<file path="config.mk">
export PLATFORM = asap7
export DESIGN_NAME = cordic_fsm_ctl
export DESIGN_NICKNAME = d
export VERILOG_FILES = /design/src/rtl/cordic_pkg.sv /design/src/rtl/cordic_fsm_ctl.sv
export SDC_FILE = /design/constraint.sdc
export NUM_CORES = 1
export LEC_CHECK = 0
export ABC_AREA = 1
export BUFFER_PORTS_ARGS = -buffer_cell BUFx2_ASAP7_75t_R
export CORE_AREA = 1 1 5.1 5.3
export CORNER = TC
export CTS_BUF_LIST = BUFx16f_ASAP7_75t_R
export DETAILED_ROUTE_END_ITERATION = 10
export DIE_AREA = 0 0 6.1 6.3
export GPL_TIMING_DRIVEN = 0
export PLACE_DENSITY = 0.46
export SLEW_MARGIN = 20
export SYNTH_ARGS = -nofsm -noshare
export SYNTH_HDL_FRONTEND = slang
export SYNTH_SLANG_ARGS = --single-unit
</file>
<file path="constraint.sdc">
# times in ps, capacitances in fF
create_clock -name clk -period 350 [get_ports clk]
set_clock_uncertainty 20 [all_clocks]
set_input_delay 0 -clock clk [delete_from_list [all_inputs] [get_ports clk]]
set_output_delay 0 -clock clk [all_outputs]
set_load 2 [all_outputs]
</file>
<file path="src/rtl/cordic_pkg.sv">
// cordic_pkg: shared state codes, datapath mux codes and terminal-count bit for the CORDIC controller
package cordic_pkg;
  typedef enum logic [2:0] {
    IDLE     = 3'd0,
    LOAD     = 3'd1,
    ITER_ROT = 3'd2,
    ITER_VEC = 3'd3,
    DONE     = 3'd4
  } state_t;
  localparam logic [1:0] MUX_HOLD = 2'b00;
  localparam logic [1:0] MUX_LOAD = 2'b01;
  localparam logic [1:0] MUX_ROT  = 2'b10;
  localparam logic [1:0] MUX_VEC  = 2'b11;
  localparam int TERM_BIT = 3;
  localparam logic [3:0] TERM_COUNT = 4'(1 << TERM_BIT);
endpackage

</file>
<file path="src/rtl/cordic_fsm_ctl.sv">
// cordic_fsm_ctl: Moore controller sequencing load, rotation/vectoring iterations and done for a CORDIC datapath
module cordic_fsm_ctl
  import cordic_pkg::*;
(
  input  logic       clk,
  input  logic       reset_n,
  input  logic       start,
  input  logic       cordic_mode,
  input  logic [3:0] counter,
  output logic [2:0] state,
  output logic [1:0] in_mux_ctl,
  output logic       counter_rst,
  output logic       counter_hold
);
  state_t cur, nxt;
  logic mode;
  // counter >= 2**TERM_BIT is exactly counter[TERM_BIT] set for a 4-bit count
  logic term;
  assign term = counter >= TERM_COUNT;
  assign state = cur;
  always_ff @(posedge clk) begin
    if (!reset_n) begin
      cur  <= IDLE;
      mode <= 1'b0;
    end else begin
      cur <= nxt;
      if (cur == IDLE && start) mode <= cordic_mode;
    end
  end
  always_comb begin
    nxt = IDLE;
    case (cur)
      IDLE:               nxt = start ? LOAD : IDLE;
      LOAD:               nxt = mode ? ITER_VEC : ITER_ROT;
      ITER_ROT, ITER_VEC: nxt = term ? DONE : cur;
      default:            nxt = IDLE;
    endcase
  end
  always_comb begin
    in_mux_ctl   = cur == LOAD ? MUX_LOAD : cur == ITER_ROT ? MUX_ROT : cur == ITER_VEC ? MUX_VEC : MUX_HOLD;
    counter_rst  = cur == LOAD || !(cur == ITER_ROT || cur == ITER_VEC || cur == DONE);
    counter_hold = !(cur == ITER_ROT || cur == ITER_VEC);
  end
endmodule

</file>
=== Word-level counts from Yosys, hierarchy flattened ===
Cells that the tools add are included.

* Order comparisons: 1
* Eq/ne operators: 5
* Reductions and logical operators: 8
* Mux-type cells: 7

{| class="wikitable"
|+ Operator list
! cell !! count
|-
| case mux 3 bit (3 select lines) || 1
|-
| == test 3 x 2 -> 1 bit (second input constant) || 2
|-
| 2-to-1 mux 2 bit || 3
|-
| >= comparator 4 bit (second input constant) || 1
|-
| == test 3 x 1 -> 1 bit (second input constant) || 1
|-
| == test 3 bit (second input constant) || 1
|-
| zero test 3 bit || 1
|-
| logical OR 1 bit || 3
|-
| 2-to-1 mux 3 bit || 1
|-
| zero test 1 bit || 2
|-
| 2-to-1 mux 1 bit || 2
|-
| != test 2 bit (second input constant) || 1
|-
| OR reduction 2 bit || 1
|-
| logical AND 1 bit || 1
|}

* Output and inout port bits: 7
* Bits in registers: 4
* Word-level logic and storage cells: 23
* Input bits: 8

=== Longest topological paths before layout ===
Gate-level depths: netlist (run 1).

* Depth after elaboration: 5
* Mapped depth: 5

=== Least setup slack after synthesis (run 1) ===
OpenSTA, ideal clock, no wires.

* Path kind: reg2reg
* Start: reg cur[1], in the netlist state[1]
* End: reg cur[0], in the netlist state[0]
* Clock period less this slack: 182.1 ps
* Path buffers: 0
* Stages on the path, launching flop included: 6
* Data arrival time: 141.4 ps
* Slack: 167.9 ps
* Library setup time: 20.7 ps
* Cell sequence: DFFHQNx1 -> INVx3 -> NAND3x1 -> INVx1 -> NOR2x1 -> AOI21x1

* Word-level cells in the longest chain between the ends: 3

{| class="wikitable"
|+ RTL lines
! what !! RTL line !! source
|-
| from (decl) || cordic_fsm_ctl.sv:15 || <nowiki>state_t cur, nxt;</nowiki>
|-
| from (signal assigned) || cordic_fsm_ctl.sv:26 || <nowiki>cur <= nxt;</nowiki>
|-
| == test 3 x 2 -> 1 bit || cordic_fsm_ctl.sv:32 || <nowiki>case (cur)</nowiki>
|-
| OR reduction 2 bit || cordic_fsm_ctl.sv:32 ||
|-
| case mux 3 bit (3 select lines) / != test 2 bit (equally long branches) || - ||
|}

Several ways; a longest one is shown, not always the timed one.
A chain may end at the register's enable or synchronous reset.

=== Worst setup path after layout (run 1) ===
* Start: reg cur[2], in the netlist state[2]
* End: out counter_rst

* Word-level cells in the longest chain between the ends: 5

{| class="wikitable"
|+ RTL lines
! what !! RTL line !! source
|-
| == test 3 x 2 -> 1 bit || cordic_fsm_ctl.sv:41 || <nowiki>counter_rst = cur == LOAD || !(cur == ITER_ROT || cur == ITER_VEC || cur == DONE);</nowiki>
|-
| logical OR 1 bit (2 in series) || cordic_fsm_ctl.sv:41 ||
|-
| zero test 1 bit || cordic_fsm_ctl.sv:41 ||
|-
| logical OR 1 bit * || cordic_fsm_ctl.sv:41 ||
|-
| to (decl) || cordic_fsm_ctl.sv:12 || <nowiki>output logic counter_rst,</nowiki>
|}

Every way passes the cells marked *; elsewhere a longest branch is shown, timed or not.

==> metrics.yaml, run 1 <==
floorplanning:
  initial_utilization_pct: 20.89
  core_sq_um: 16.40
  die_h_microns: 6.300
  die_area_sq_um: 38.43
  io_pins: 15
  die_w_microns: 6.100
  rows: 15
setup_path:
  crit_arrival_ps: 196
  cp_max_fo: 5
  path_class: "register to output port"
  path_cells: "INVx4 -> NOR2x2 -> INVx5 -> OA21x2 -> BUFx2"
  cp_slowest_stage_delay_ps: 73
  cp_top_family: "flip-flops"
  cp-end-kind: "output port"
  cp.required_ps: 330
  worstSetupStartpointType: "register"
  crit_buf_inv: 3
  cpMaxStageDelayCell: "DFFHQNx1"
global_routing:
  grt_max_degree: 6
  gr-total-overflow: 0
  grt_pass1_vias: 314
  grt_pass1_wl_microns: 114
  track_usage_pct: 2.577
place:
  dp_hpwl_microns: 53.60
  place_ws_ps: 163.0
  placed_cells: 70
  port_buffers: 11
  place.gp.congestion: 0.4573
  placed_cell_area_sq_um: 5.103
timing:
  finalSetupTns_ps: 0
  tightest_slew_ps: 65.71
  final-max-slew-violation-count: 0
  worst_slack_ps: 134.3
  setup_viol: 0
  period_share_pct: 61.64
  relSlewSlack_pct: 79.47
  layout_min_cycle_time_ps: 215.7
  final-hold-violation-count: 0
  rsz0062_at_grt: "false"
  max_freq_mhz: 4635
  whs_ps: 1.527
synthesis:
  synth_sequential_area_ratio_pct: 34.04
  yosys_register_bits: 4
  ys_types: 16
  synth_ff_type: "DFFHQNx1"
  synthAdderAreaFrac_pct: 0
  avgSynthCellArea_sq_um: 0.1181
  synth_comb_area_leader: "simple AND/OR/NAND/NOR gates"
  syn_area_sq_um: 3.426
  synth_xor_area_share_pct: 0
  netlist_instances: 29
  syn_nets: 37
  synthArstFlopShare_pct: 0
  synth_compound_area_share_pct: 19.57
  synth_simple_gate_area_share_pct: 29.79
  ys_warn_count: 1
clock_network:
  cts.clk_slew.worst_paths_ps: 6
  numCtsBuffers: 3
  htree_levels: 1
  clock_latency_ps: 33
  cts_resized: 0
  clockRootBuffer: "BUFx16f"
  clock_sinks: 4
  post-cts-setup-buffers: 0
  clock_path_buffers: 2
  cts_tree: "done"
final_layout:
  n_fill_cell: 96
  drive_gt1_share_pct: 61.54
  syn2layout_area_growth_pct: 96.19
  nets: 62
  stdcell_count: 82
  utilization_pct: 40.98
  final_cell_area_sq_um: 6.721
  antenna_cells: 0
power:
  p_seq_share_pct: 16.9
  pwr-share-clk_pct: 68.7
  p_switching_uw: 19.15
  p_comb_share_pct: 14.4
  p_total_uw: 100.8
  power_per_cell_area_mw_per_mm2: 15000
  p_leak_nw: 6.408
  ir_drop_uv: 3778
  power_switching_share_pct: 18.99
  intPower_uw: 81.65
status:
  outcome: "finished clean"
detailed_routing:
  drt_iter0_markers: 0
  avgRoutedWirePerCell_microns: 0.7927
  routed_via_density: 3.756
  routed_wirelength_microns: 65
  ant_nets: 0
  num_vias: 308
  drcViolationCount: 0
  firstDrtPassIters: 1
job:
  maxCapViolCount: 0
min_path:
  min_path_type: "primary input to register"
worst min-delay path: stages:
cell and delay [ps]:
BUFx2 13, NAND2x1 7, NOR2x1 17, AOI21x1 11, BUFx2 17
cell usage after synthesis (2+ instances only):
| cell type | number | share of area [%] |
|---|---|---|
| DFFHQNx1 | 4 | 34 |
| INVx1 | 4 | 5.1 |
| NAND2x1 | 3 | 7.7 |
| NOR2x1 | 3 | 7.7 |
| AOI21x1 | 2 | 6.8 |
| OA21x2 | 2 | 6.0 |
| OAI21x1 | 2 | 6.8 |
logic make-up (layout without fill, tap and decap cells):
logic type,after synthesis,count (layout)
AO/OA/AOI/OAI,6,6
buffers and inverters,9,32
flip-flops,4,4
AND/OR/NAND/NOR,10,10
power groups by stage:
stage / Sequential, mW / Clock [mW] / Combinational, mW
after floorplan: 0.0172 / 0 / 0.00883
after global placement: 0.0173 / 0 / 0.0127
after detailed placement: 0.0173 / 0 / 0.0127
after CTS: 0.0171 / 0.0697 / 0.0147
after global routing: 0.0172 / 0.0700 / 0.0154
final: 0.0171 / 0.0692 / 0.0145
layout make-up:
cell class / count / area (sq um) / share of cell area (%)
Sequential cell: 4 / 1.166 / 17.35
Clock buffer: 3 / 0.9623 / 14.32
Tap cell: 30 / 0.8748 / 13.02
Inverter: 8 / 0.4957 / 7.375
Timing Repair Buffer: 20 / 1.458 / 21.69
Buffer: 1 / 0.07290 / 1.085
Multi-Input combinational cell: 16 / 1.691 / 25.16
layer usage:
layer | track usage (%) | wire length (microns) | part of all wire, %
M2 | 3.889 | 20 | 31
M3 | 4.557 | 29 | 45
M4 | 0.8028 | 7 | 11
M5 | 3.591 | 8 | 12
M6 | 0 | 0 | 0
M7 | 0 | 0 | 0
sequential cells by signal, summed over array words and instances, names as in the netlist:
name	flops
mode	1
state	3
layout by cell type (no fill, tap or decap), drive strengths merged:
| cell | n |
|---|---|
| BUF | 24 |
| INV | 8 |
| DFFHQN | 4 |
| NOR2 | 4 |
| NAND2 | 3 |
| OA21 | 2 |
| OAI21 | 2 |
| AOI21 | 2 |
| AND3 | 2 |
| NAND3 | 1 |
timing repair:
action,CTS,global route
hold buffers,9,0
endpoints found under the setup margin,0,0
hold endpoints to repair,4,0
worst paths after layout:
path	start	to	slack, ps	cells past startpoint
setup / recovery	state[2]	counter_rst	134	5
hold / removal	start	mode	2	5
setup reg to reg	state[1]	mode	148	5
hold reg to reg	mode	mode	65	4
No activity file was read; power rests on OpenSTA's default activity.
==> run 2, diff against run 1 <==
==> constraint.sdc (replaced) <==
# times in ps, capacitances in fF
create_clock -name clk -period 210 [get_ports clk]
set_clock_uncertainty 20 [all_clocks]
set_input_delay 0 -clock clk [delete_from_list [all_inputs] [get_ports clk]]
set_output_delay 0 -clock clk [all_outputs]
set_load 2 [all_outputs]
==> run 2 against run 1 <==
Effect of this change: the flow now finishes with violations (negative hold slack); worst hold slack worse by 1.6 ps; global-route usage stayed put; sequential share of layout area is 0.054 points lower; clock power is 66% higher; combinational power is 69% higher; cell count is 2.4% higher; largest power group unchanged; critical path type is now register to register; clock-buffer cell count stayed put; sequential power is 66% higher; first-iteration DRC count is 4 higher; cell area is 2.8% higher; critical path depth is 1 higher; core utilization is 1.2 points higher.
==> metrics.yaml, run 2 (same netlist as run 1, synthesis figures left out) <==
status:
  outcome: "finished with violations"
  violations: "negative hold slack"
final_layout:
  largest_reg_flops: 3
  drive_gt1_share_pct: 66.67
  final_common_cell: "BUFx2"
  nets: 64
  final_cell_area_sq_um: 6.911
  utilization_pct: 42.13
  syn2layout_area_growth_pct: 101.7
  n_fill_cell: 92
  antenna_cells: 0
  mostFrequentLayoutCells: "BUFx2, INVx1, NAND2x1, NOR2x1, BUFx16f"
floorplanning:
  core_sq_um: 16.40
  die_h_microns: 6.300
  die_area_sq_um: 38.43
  rows: 15
  io_pins: 15
  die_w_microns: 6.100
  initial_utilization_pct: 20.89
clock_network:
  clockRootBuffer: "BUFx16f"
  htree_levels: 1
  clock_sinks: 4
  clock_path_buffers: 2
  clock_latency_ps: 33
  cts.clk_slew.worst_paths_ps: 6
  cts_tree: "done"
  numCtsBuffers: 3
global_routing:
  grt_pass1_wl_microns: 116
  grt_max_degree: 5
  grt_pass1_vias: 318
  gr-total-overflow: 0
  track_usage_pct: 2.577
detailed_routing:
  num_vias: 304
  highest_layer: "M5"
  avgRoutedWirePerCell_microns: 0.7500
  drcViolationCount: 0
  wl_m2_microns: 20
  route.m3.wl_microns: 28
  drt_iter0_markers: 4
  firstDrtPassIters: 2
  wl_m4_microns: 7
  routed_via_density: 3.619
  ant_nets: 0
  routed_wirelength_microns: 63
timing:
  period_share_pct: 95.26
  max_freq_mhz: 4999
  finalSetupTns_ps: 0
  final-hold-violation-count: 1
  tightest_slew_ps: 41.98
  worst_slack_ps: 9.950
  whs_ps: -0.06907
  relSlewSlack_pct: 86.88
  setup_viol: 0
  final-max-slew-violation-count: 0
  layout_min_cycle_time_ps: 200.1
  rsz0062_at_grt: "false"
place:
  place.gp.congestion: 0.4573
  place_ws_ps: 23.05
  port_buffers: 11
  placed_cell_area_sq_um: 5.103
  dp_hpwl_microns: 53.60
setup_path:
  crit_arrival_ps: 201
  path_cells: "BUFx3 -> NAND2x1 -> NOR2x1 -> NOR2x1 -> AOI21x1 -> BUFx2"
  cp_top_family: "flip-flops"
  cp.required_ps: 211
  cp-end-kind: "register"
  ff2ff_path_depth: 6
  rr_startpoint: "state[2]"
  path_class: "register to register"
  r2r_setup_slack_ps: 10
  cpMaxStageDelayCell: "DFFHQNx2"
  worstSetupStartpointType: "register"
  critical_path.endpoint: "state[0]"
  cp_max_fo: 4
  crit_buf_inv: 2
  crit_start: "state[2]"
  cp_slowest_stage_delay_ps: 61
  path_depth: 6
  crit_path_frequent_cell: "NOR2x1"
  worstReg2RegEnd: "state[0]"
power:
  ir_drop_uv: 6327
  power_per_cell_area_mw_per_mm2: 24340
  p_leak_nw: 6.758
job:
  maxCapViolCount: 0
min_path:
  min_path_type: "primary input to register"
[run 2: changes by cell type in the layout (fill, tap and decap cells not counted), sizes merged]
cell,delta
BUF,+2
[run 2: layout make-up]
class / count / area, sq um / area share (%)
Sequential cell: 4 / 1.196 / 17.30
Inverter: 8 / 0.4957 / 7.173
Timing Repair Buffer: 22 / 1.618 / 23.42
Multi-Input combinational cell: 16 / 1.691 / 24.47
Tap cell: 30 / 0.8748 / 12.66
Clock buffer: 3 / 0.9623 / 13.92
Buffer: 1 / 0.07290 / 1.055
[run 2: through the flow]
step | hold WS, ps | std cells | power, mW
floorplan | -19.54 | 29 | 0.04331
global placement | 2.866 | 70 | 0.05004
detailed placement | 3.207 | 70 | 0.04991
CTS | 0.2688 | 84 | 0.1693
global route | 3.097 | 84 | 0.1713
finish | -0.06907 | 84 | 0.1682
[run 2: worst min-delay path by stage]
| stage | startpoint | to | slack (ps) | cells past startpoint |
|---|---|---|---|---|
| after floorplan | reset_n | mode | -20 | 2 |
| after global placement | cordic_mode | mode | 3 | 3 |
| after detailed placement | counter[3] | state[2] | 3 | 2 |
| after CTS | start | mode | 0.3 | 5 |
| after global routing | start | mode | 3 | 5 |
| final | start | mode | -0.07 | 5 |
[run 2: worst reg2reg max path, delay by kind of cell (launching register included)]
kind	cells	stage delay, ps
flip-flops	1	61
buffers and inverters	2	45
AND/OR/NAND/NOR	3	49
AO/OA/AOI/OAI	1	13
[run 2: power by group]
| group | switching [mW] | internal (mW) |
|---|---|---|
| combinational | 0.0124 | 0.0121 |
| clock | 0.0172 | 0.0981 |
| sequential | 0.00228 | 0.0262 |
[run 2: what timing repair did]
action,in CTS,in global routing
hold buffers,10,0
setup buffers,1,0
gates resized for setup,1,1
setup endpoints to repair,2,1
hold endpoints to repair,4,0
[run 2: per-layer routing]
layer	vias to the layer above	global-route usage, %
M7	-	0
M6	0	0
M5	0	3.373
M4	9	0.9174
M3	15	4.638
M2	143	3.889
M1	137	-
==> run 3, diff against run 2 <==
==> constraint.sdc (replaced) <==
# times in ps, capacitances in fF
create_clock -name clk -period 210 [get_ports clk]
set_clock_uncertainty 20 [all_clocks]
set_input_delay 21 -clock clk [delete_from_list [all_inputs] [get_ports clk]]
set_output_delay 21 -clock clk [all_outputs]
set_load 2 [all_outputs]
==> run 3 against run 2 <==
Effect of this change: the flow finishes with violations (negative setup slack); critical path type is now register to output port; combinational power increased by 6%; global-route usage increased by 0.058 points; die area unchanged; largest power group unchanged; first-iteration DRC count decreased by 75%; maximum frequency decreased by 7.2%; sequential power about the same; total power increased by 0.79%; clock-buffer cell count unchanged; register-to-register slack got worse by 3 ps; cell area decreased by 0.42%; non-clock buffer count decreased by 2.
==> metrics.yaml, run 3 (same netlist as run 1, synthesis figures left out) <==
power:
  pwr-share-clk_pct: 68.0
  ir_drop_uv: 6571
  power_per_cell_area_mw_per_mm2: 24640
  p_seq_share_pct: 16.6
  p_leak_nw: 7.159
  p_switching_uw: 32.16
  p_total_uw: 169.5
  intPower_uw: 137.4
  power_switching_share_pct: 18.97
  p_comb_share_pct: 15.3
clock_network:
  numCtsBuffers: 3
  clock_latency_ps: 33
  cts_tree: "done"
  clockRootBuffer: "BUFx16f"
  clock_sinks: 4
  cts.clk_slew.worst_paths_ps: 6
  clock_path_buffers: 2
  htree_levels: 1
timing:
  layout_min_cycle_time_ps: 215.6
  relSlewSlack_pct: 86.94
  final-hold-violation-count: 0
  tightest_slew_ps: 41.80
  worst_slack_ps: -5.562
  period_share_pct: 102.6
  max_freq_mhz: 4639
  setup_viol: 2
  rsz0062_at_grt: "true"
  finalSetupTns_ps: -7.139
  final-max-slew-violation-count: 0
detailed_routing:
  wl_m4_microns: 5
  avgRoutedWirePerCell_microns: 0.8171
  wl_m2_microns: 20
  ant_nets: 0
  firstDrtPassIters: 2
  num_vias: 307
  drt_iter0_markers: 1
  routed_wirelength_microns: 67
  route.m3.wl_microns: 32
  drcViolationCount: 0
  routed_via_density: 3.744
final_layout:
  syn2layout_area_growth_pct: 100.9
  largest_reg_flops: 3
  nets: 62
  final_common_cell: "BUFx2"
  stdcell_count: 82
  antenna_cells: 0
  drive_gt1_share_pct: 65.38
  mostFrequentLayoutCells: "BUFx2, INVx1, BUFx3"
  n_fill_cell: 93
place:
  dp_hpwl_microns: 53.60
  place.gp.congestion: 0.4573
  port_buffers: 11
  placed_cells: 70
status:
  outcome: "finished with violations"
  violations: "negative setup slack"
floorplanning:
  initial_utilization_pct: 20.89
  io_pins: 15
  core_sq_um: 16.40
  die_w_microns: 6.100
  die_h_microns: 6.300
  die_area_sq_um: 38.43
  rows: 15
setup_path:
  cp.required_ps: 169
  cp_max_fo: 3
  crit_arrival_ps: 175
  path_class: "register to output port"
  worstSetupStartpointType: "register"
  cp-end-kind: "output port"
global_routing:
  track_usage_pct: 2.635
  grt_pass1_vias: 321
  grt_pass1_wl_microns: 116
  gr-total-overflow: 0
  grt_max_degree: 5
job:
  maxCapViolCount: 0
min_path:
  min_path_type: "primary input to register"
==> run 3: changes by cell type in the layout (fill, tap and decap cells not counted), sizes merged <==
cell  previous run  this run
BUF             26        24
==> run 3: timing repair <==
action,4_1_cts,5_1_grt
hold endpoints to repair,4,0
gates resized for setup,3,1
endpoints found under the setup margin,3,3
setup buffers,4,0
hold buffers,5,0
==> run 3: worst max-delay path, stage by stage, from the launching register on <==
cell and delay [ps]:
DFFHQNx2 64, INVx4 13, NOR2x2 15, INVx5 9, OA21x2 22, BUFx6f 16
==> run 3: cell type report <==
| class | count | area, sq um | area share (%) |
|---|---|---|---|
| buffer | 1 | 0.07290 | 1.059 |
| clock buffer | 3 | 0.9623 | 13.98 |
| inverter | 8 | 0.4957 | 7.203 |
| multi-input combinational | 16 | 1.691 | 24.58 |
| sequential | 4 | 1.196 | 17.37 |
| tap | 30 | 0.8748 | 12.71 |
| timing repair buffer | 20 | 1.589 | 23.09 |
==> run 3: worst paths after layout <==
check                start     endpoint  slack (ps)  cells past startpoint
setup / recovery  state[2]  counter_rst          -6                      5
hold / removal     reset_n     state[1]           9                      3
setup reg to reg  state[2]         mode           7                      6
hold reg to reg       mode     state[0]          51                      3
==> run 3: routing by layer <==
metal | track usage (%) | vias to the layer above | share of wire (%)
M1 | - | 133 | -
M2 | 3.685 | 150 | 30
M3 | 4.963 | 15 | 48
M4 | 0.8028 | 9 | 7.5
M5 | 3.591 | 0 | 12
M6 | 0 | 0 | 0
M7 | 0 | - | 0
==> run 3: stage by stage <==
step | hold slack [ps] | instance area [sq um] | utilization, % | worst slack (ps)
global placement | 23.87 | 5.103 | 31.11 | 7.450
finish | 9.239 | 6.882 | 41.96 | -5.562
global route | 10.41 | 6.882 | 41.96 | -10.11
detailed placement | 24.21 | 5.103 | 31.11 | 8.158
floorplan | 1.461 | 3.426 | - | 24.84
CTS | 9.019 | 6.823 | 41.60 | -6.062
==> run 3: power by group through the flow <==
stage                     logic, mW  registers (mW)  clock network (mW)
final                        0.0260          0.0282               0.115
after global routing         0.0274          0.0283               0.117
after CTS                    0.0254          0.0282               0.116
after detailed placement     0.0211          0.0288                   0
after global placement       0.0212          0.0288                   0
after floorplan              0.0147          0.0286                   0
